==> src/rtl/i2s_transmitter.sv <==
// I2S serializer: one stereo pair per 64-BCLK frame, BCLK/LRCLK divided from the audio clock, one-entry holding register.
// Optional build macro I2S_UNDERRUN_HOLD_EN: on underrun, replay the previous pair instead of emitting silence.
module i2s_transmitter #(
  parameter int AUDIO_BIT_WIDTH = 24,
  parameter int SLOT_WIDTH      = 32,
  parameter int MCLK_PER_BCLK   = 6
) (
  input  logic                       i_clock,
  input  logic                       i_reset,
  input  logic [AUDIO_BIT_WIDTH-1:0] i_sample_left,
  input  logic [AUDIO_BIT_WIDTH-1:0] i_sample_right,
  input  logic                       i_sample_valid,
  output logic                       o_sample_ready,
  output logic                       o_bclk,
  output logic                       o_lrclk,
  output logic                       o_sdata,
  output logic                       o_underrun
);

  localparam int DW = $clog2(MCLK_PER_BCLK);
  localparam int BW = $clog2(2 * SLOT_WIDTH);
  localparam logic [DW-1:0] D_LAST = DW'(MCLK_PER_BCLK - 1);
  localparam logic [DW-1:0] D_HALF = DW'(MCLK_PER_BCLK / 2);
  localparam logic [BW-1:0] B_LAST = BW'(2 * SLOT_WIDTH - 1);
  localparam logic [BW-1:0] B_SLOT = BW'(SLOT_WIDTH);

  logic [DW-1:0]              r_d;
  logic [BW-1:0]              r_b;
  logic                       r_bclk, r_lrclk, r_sdata, r_underrun;
  logic                       r_sample_ready;
  logic                       r_first;
  logic [AUDIO_BIT_WIDTH-1:0] r_hold_l, r_hold_r;
  logic [AUDIO_BIT_WIDTH-1:0] r_shift_l, r_shift_r;

  logic                       w_f, w_load, w_lr_next, w_bit;
  logic [DW-1:0]              w_d_next;
  logic [BW-1:0]              w_b_next, w_p_next;
  logic [AUDIO_BIT_WIDTH-1:0] w_word;

  assign w_f       = (r_d == D_LAST);
  assign w_d_next  = w_f ? '0 : r_d + DW'(1);
  assign w_load    = w_f && (r_b == B_LAST);
  assign w_b_next  = !w_f ? r_b : (w_load ? '0 : r_b + BW'(1));
  assign w_lr_next = (w_b_next >= B_SLOT);
  assign w_p_next  = w_lr_next ? w_b_next - B_SLOT : w_b_next;
  assign w_word    = w_lr_next ? r_shift_r : r_shift_l;

  // Slot position p carries sample bit [AUDIO_BIT_WIDTH-p]; p=0 is the one-BCLK I2S delay.
  always_comb begin
    w_bit = 1'b0;
    for (int i = 1; i <= AUDIO_BIT_WIDTH; i++) begin
      if (w_p_next == BW'(i)) w_bit = w_word[AUDIO_BIT_WIDTH-i];
    end
  end

  always_ff @(posedge i_clock) begin
    if (i_reset) begin
      r_d            <= '0;
      r_b            <= '0;
      r_bclk         <= 1'b0;
      r_lrclk        <= 1'b0;
      r_sdata        <= 1'b0;
      r_underrun     <= 1'b0;
      r_sample_ready <= 1'b1;
      r_first        <= 1'b1;
      r_hold_l       <= '0;
      r_hold_r       <= '0;
      r_shift_l      <= '0;
      r_shift_r      <= '0;
    end else begin
      r_d        <= w_d_next;
      r_b        <= w_b_next;
      r_bclk     <= (w_d_next >= D_HALF);
      r_underrun <= 1'b0;
      if (w_f) begin
        r_lrclk <= w_lr_next;
        r_sdata <= w_bit;
      end
      if (w_load) begin
        r_first <= 1'b0;
        if (!r_sample_ready) begin
          r_shift_l      <= r_hold_l;
          r_shift_r      <= r_hold_r;
          r_sample_ready <= 1'b1;
        end else begin
          r_underrun <= !r_first;
`ifdef I2S_UNDERRUN_HOLD_EN
          r_shift_l <= r_shift_l;
          r_shift_r <= r_shift_r;
`else
          r_shift_l <= '0;
          r_shift_r <= '0;
`endif
        end
      end
      // A pair accepted on the load edge itself waits in holding for the next frame.
      if (i_sample_valid && r_sample_ready) begin
        r_hold_l       <= i_sample_left;
        r_hold_r       <= i_sample_right;
        r_sample_ready <= 1'b0;
      end
    end
  end

  assign o_sample_ready = r_sample_ready;
  assign o_bclk         = r_bclk;
  assign o_lrclk        = r_lrclk;
  assign o_sdata        = r_sdata;
  assign o_underrun     = r_underrun;

endmodule

==> config.mk <==
export PLATFORM = asap7
export DESIGN_NAME = i2s_transmitter
export DESIGN_NICKNAME = d
export VERILOG_FILES = /design/src/rtl/i2s_transmitter.sv
export SDC_FILE = /design/constraint.sdc
export NUM_CORES = 1
export LEC_CHECK = 0
export BUFFER_PORTS_ARGS = -buffer_cell BUFx2_ASAP7_75t_R
export CAP_MARGIN = 15
export CORE_MARGIN = 1
export CORE_UTILIZATION = 60
export CORNER = WC
export CTS_BUF_LIST = BUFx2_ASAP7_75t_R BUFx4_ASAP7_75t_R BUFx8_ASAP7_75t_R
export DETAILED_ROUTE_END_ITERATION = 6
export HOLD_SLACK_MARGIN = 3.0
export PLACE_DENSITY = 0.87
export SLEW_MARGIN = 20
export SYNTH_ARGS = -nofsm -noshare
export SYNTH_HDL_FRONTEND = slang
export SYNTH_SLANG_ARGS = --single-unit
==> constraint.sdc <==
# times in ps, capacitances in fF
create_clock -name i_clock -period 646 [get_ports i_clock]
set_input_delay 96.9 -clock i_clock [delete_from_list [all_inputs] [get_ports i_clock]]
set_output_delay 96.9 -clock i_clock [all_outputs]
set_load 5 [all_outputs]
* Yosys cells after proc, flatten, opt, wreduce, memory -nomap -nowiden
Index checks and enable logic that the tools add are counted.
** Cells by class
- Equal/unequal tests :: 26
- Order comparisons :: 2
- $add $sub $neg :: 3
- Bitwise gates (word level) :: 2
- Reductions and logical operators :: 5
- Mux-type cells :: 33
** Operator list (number)
- 24-bit two-way mux :: 3
- 6-bit by 5-bit == test with 1-bit output, second input constant :: 9
- 6-bit by 4-bit == test with 1-bit output, second input constant :: 8
- 1-bit two-way mux :: 26
- 6-bit by 3-bit == test with 1-bit output, second input constant :: 4
- 6-bit two-way mux :: 3
- 6-bit by 2-bit == test with 1-bit output, second input constant :: 2
- 6-bit by 1-bit adder with 6-bit output, second input constant :: 1
- 6-bit by 1-bit == test with 1-bit output, second input constant :: 1
- 6-bit == test, second input constant :: 1
- 6-bit greater-or-equal comparator, second input constant :: 1
- 6-bit subtractor, second input constant :: 1
- 3-bit by 1-bit adder with 3-bit output, second input constant :: 1
- 3-bit == test, second input constant :: 1
- 3-bit by 2-bit greater-or-equal comparator with 1-bit output, second input constant :: 1
- 3-bit two-way mux :: 1
- 3-bit OR reduction :: 1
- 1-bit logical AND :: 2
- 1-bit inverter :: 2
- 2-bit nonzero test :: 1
- 1-bit zero test :: 1
** Storage, ports and cells
- Bits in registers :: 111
- Input bits :: 51

* Depth between registers and ports, before layout
- Depth in word-level cells :: 31
- Mapped depth :: 11
- Gate-level depth less buffers :: 8

* Least setup slack after synthesis
OpenSTA, ideal clock, no wires.
- Path kind :: reg2reg
- From :: reg r_b[0]
- To :: reg r_sdata, in the netlist o_sdata
- Slack :: 92.2 ps
- Data arrival time :: 544.0 ps
- Data required time :: 636.2 ps
- Cell stages (with the launch flop) :: 11
- Path through :: DFFHQNx1 -> INVx1 -> AND4x1 -> BUFx6f -> AND5x2 -> BUFx6f -> OAI22x1 -> OA22x2 -> OA21x2 -> OR5x1 -> OA31x2
** Between the ends
- Word-level cells in the longest chain between the ends :: 31
- Elaborated cells between the ends (all ways) :: 57
- Those cells by class :: add/sub (2); order compare (1); eq/ne (25); mux (28); reduce/logical (1)
** Ends and longest elaborated chain
- start, declared :: RTL line 28 : logic [BW-1:0] r_b;
- start signal, assigned :: RTL line 72 : r_b <= w_b_next;
- branches (longest 3 deep; another with 6-bit by 1-bit adder with 6-bit output)
- 6-bit two-way mux (*) :: RTL line 43 : assign w_b_next = !w_f ? r_b : (w_load ? '0 : r_b + BW'(1));
- 6-bit subtractor / 6-bit greater-or-equal comparator (equally long branches) :: RTL line 45, 44
- 6-bit two-way mux :: RTL line 45 : assign w_p_next = w_lr_next ? w_b_next - B_SLOT : w_b_next;
- 6-bit by 1-bit == test with 1-bit output :: RTL line 52 : if (w_p_next == BW'(i)) w_bit = w_word[AUDIO_BIT_WIDTH-i];
- 1-bit two-way mux (23 in series) :: RTL line 52
- 1-bit two-way mux (*) :: RTL line 52
- end signal, assigned :: RTL line 77 : r_sdata <= w_bit;
- end, declared :: RTL line 29 : logic r_bclk, r_lrclk, r_sdata, r_underrun;
Mark *: on every way between the ends.
A chain may end at the register's enable or synchronous reset.

* Final worst setup path
Same ends and word-level chain as after synthesis.

==> summary.md <==
| Metric | Value |
|---|---|
| Post-synth top cells | `DFFHQNx1, BUFx2, OA211x2, NAND2x1, OR3x1` |
| Total track usage | `a little under a tenth` |
| Placed insts | `roughly 630` |
| Min Hold Slack | `between 30 and 40 ps` |
| Slowest CP cell | `DFFHQNx1` |
| Worst slew margin | `41.8%` |
| Global route overflow | `0` |
| Clk root buf | `BUFx4` |
| Largest net degree at the start of global routing | `a little under 100` |
| Final #Nets | `618` |
| Post-synth top area cell | `DFFHQNx1` |
| CTS buffer count | `9` |
| # port buffers | `55` |
| Worst path buffer plus inverter count | `2` |
| Outcome | `finished clean` |
| Worst-path fanout max | `21` |
| Via count of the first global-routing pass | `4563` |
| Die width | `around 13 um` |
| RSZ-0062 raised after global routing | `no` |
| Die Y | `about 13 um` |
| Synth Net Count | `627` |
| DRT M2 WL | `between 500 and 600 um` |
| Total number of vias | `5017` |
| Share of layout cells above drive strength 1 | `a little under two fifths` |
| Routed Antenna Nets | `0` |
| Initial Utilization | `between 60% and 70%` |
| Final hold violations | `0` |
| Routed wl M4 | `about 130 um` |
| DP Wirelength | `~960 um` |
| M3 WL | `643 um` |
| Synthesized area per cell | `between 0.1 and 0.15 um2` |
| Final setup vio count | `0` |
| Count of cell types in the netlist | `29` |
| Clk Latency, worst-skew pair | `about 100 ps` |
| VDD IR max | `between 2000 and 2500 uV` |
| Max-slew violation count | `0` |
| Drt via density | `7.67` |
| Seq cells post-synth | `approximately 110` |
| Ant. Diodes | `0` |
| Synth async-reset ratio | `0%` |
| First-pass iteration count of the detailed router | `4` |
| Top Ports | `56` |
| Arr. time, crit path | `701 ps` |
| Reg area | `32.4 um2` |
| Hold Path Class | `primary input to flip-flop` |
| Max incr delay on CP | `between 100 and 150 ps` |
| Startpoint Class | `flip-flop` |
| Cell family with most CP delay | `simple AND/OR/NAND/NOR gates` |
| DRC | `0` |
| Leakage | `977 nW` |
| Final wirelength | `about 1400 um` |
| Kind of critical path | `flip-flop to flip-flop` |
| PwrDens | `around 3500 nW/um2` |
| Worst slew pin tran | `~190 ps` |
| Final GP Congestion | `0.665` |
| WP data required | `725 ps` |
| Die area | `around 180 um2` |
| Placed instance area | `about 77 um2` |
| CTS tree | `done` |
| Multi-input gate area | `around 36 um2` |
| Min Tclk post-route | `about 620 ps` |
| Clock Tree Buf Depth | `2` |
| Sequential share of the synthesized area | `42.3%` |
| Clock Skews | `7.92 ps` |
| Mapped Area | `~77 um2` |
| H-tree depth | `3` |
| Post-route insts no fill | `654` |
| Core area | `~120 um2` |
| Crit-path cells | `INVx1 > AND4x1 > AND5x2 > NOR2x2 > BUFx6f > OA21x2 > OAI22x1 > OR5x1 > OA31x2` |
| First-pass GRT wire length | `approximately 2100 um` |
| Fillers | `607` |
| Cells after Synth | `576` |
| Most common cell in the netlist | `DFFHQNx1` |
| Top cell type's share of synthesized area | `roughly 42%` |
| Kind of end point of the critical path | `flip-flop` |
| Tot Pwr | `278 uW` |
| Yosys Warn Count | `1` |
| Iter 0 DRT Violations | `about 230` |
| Clock slew at reported path FFs | `between 40 and 50 ps` |
| Final Cycle Share | `a little over nine tenths` |
| FP Rows | `between 40 and 50` |
| Post-route design area | `between 70 and 80 um2` |
| Clk sinks | `between 100 and 150` |
| Synthesis-to-layout area growth | `3.79%` |
| Max-Cap Viols | `0` |
| Routed wire per std cell | `2.07 um` |
| FMAX | `between 1500 and 2000 MHz` |
| Ys flop type | `DFFHQNx1` |
| Post-CTS sizing | `0` |
| Top cells by area, synth | `DFFHQNx1, OA211x2, BUFx2` |
| Setup TNS | `0 ps` |
registers in the layout (all words and copies together), names as in the netlist, 3 cells and up:
register and cells:
r_hold_r 24, r_shift_r 24, r_b 6, r_shift_l 24, r_hold_l 24, r_d 3
path summary, 6_finish.rpt:
check                     start            end  slack (ps)  cells after the start
max                      r_b[0]        o_sdata          24                      9
max reg2reg              r_b[0]        o_sdata          24                      9
min          i_sample_right[15]   r_hold_r[15]          38                      2
min reg2reg        r_hold_l[23]  r_shift_l[23]          76                      1
metrics by stage:
step | worst slack [ps] | utilization [%]
3_5_place_dp | 28.9 | 61.7
5_1_grt | 13.0 | 63.9
4_1_cts | 20.2 | 63.1
2_1_floorplan | 92.2 | -
6_report | 24.1 | 63.9
3_3_place_gp | 43.0 | 61.7
power by group:
group	internal, mW	total, mW	leakage [nW]	switching (mW)
clock	0.0239	0.0771	23.6	0.0531
combinational	0.0143	0.0284	658	0.0135
sequential	0.167	0.172	295	0.00529
repair_timing:
item / CTS / global route
hold buffers: 0 / 0
setup endpoints to repair: 0 / 1
setup buffers: 0 / 4
cell usage in the layout, fill, tap and decap left out, types with 4 or more instances in the layout:
cell      Yosys  routed
AND2x2       11      11
AND3x1        6       6
AND4x1        8       8
AND5x1        5       5
AO21x1        7       7
AO32x1        6       6
AOI211x1      5       5
BUFx2        88      68
BUFx4         0       9
DFFHQNx1    111     111
INVx1        30      29
INVx2         0       4
NAND2x1      54      54
NOR2x1       34      34
OA211x2      56      56
OA21x2       41      41
OAI21x1       5       5
OAI22x1      24      24
OR2x2         4       4
OR3x1        50      50
OR4x1         8       8
OR5x1         4       4
XNOR2x2       4       4
layout make-up:
type,count,share of cell area [%]
Sequential cell,111,40.7
Clock buffer,9,1.16
Timing Repair Buffer,74,7.63
Clock inverter,7,0.990
Multi-Input combinational cell,340,44.7
Tap cell,82,3.01
Inverter,31,1.80
per-layer routing:
metal | global-route usage, % | up-vias | part of all wire [%]
M7 | 0 | - | 0
M3 | 17.0 | 338 | 47
M1 | - | 1955 | -
M2 | 21.0 | 2662 | 38
M5 | 4.15 | 0 | 5.2
M4 | 3.29 | 62 | 9.6
M6 | 0 | 0 | 0
worst register-to-register path, stage delays in order, from the launching register on:
cell	delay, ps
DFFHQNx1	120
INVx1	46
AND4x1	63
AND5x2	117
NOR2x2	72
BUFx6f	48
OA21x2	38
OAI22x1	20
OR5x1	37
OA31x2	40
cell families after synthesis:
| logic type | synth area share, % |
|---|---|
| AND/OR/NAND/NOR | 22.4 |
| flip-flops | 42.3 |
| buffers and inverters | 11.3 |
| AO/OA/AOI/OAI | 23.1 |
| XOR/XNOR | 0.838 |
No activity file was read; power rests on OpenSTA's default activity.
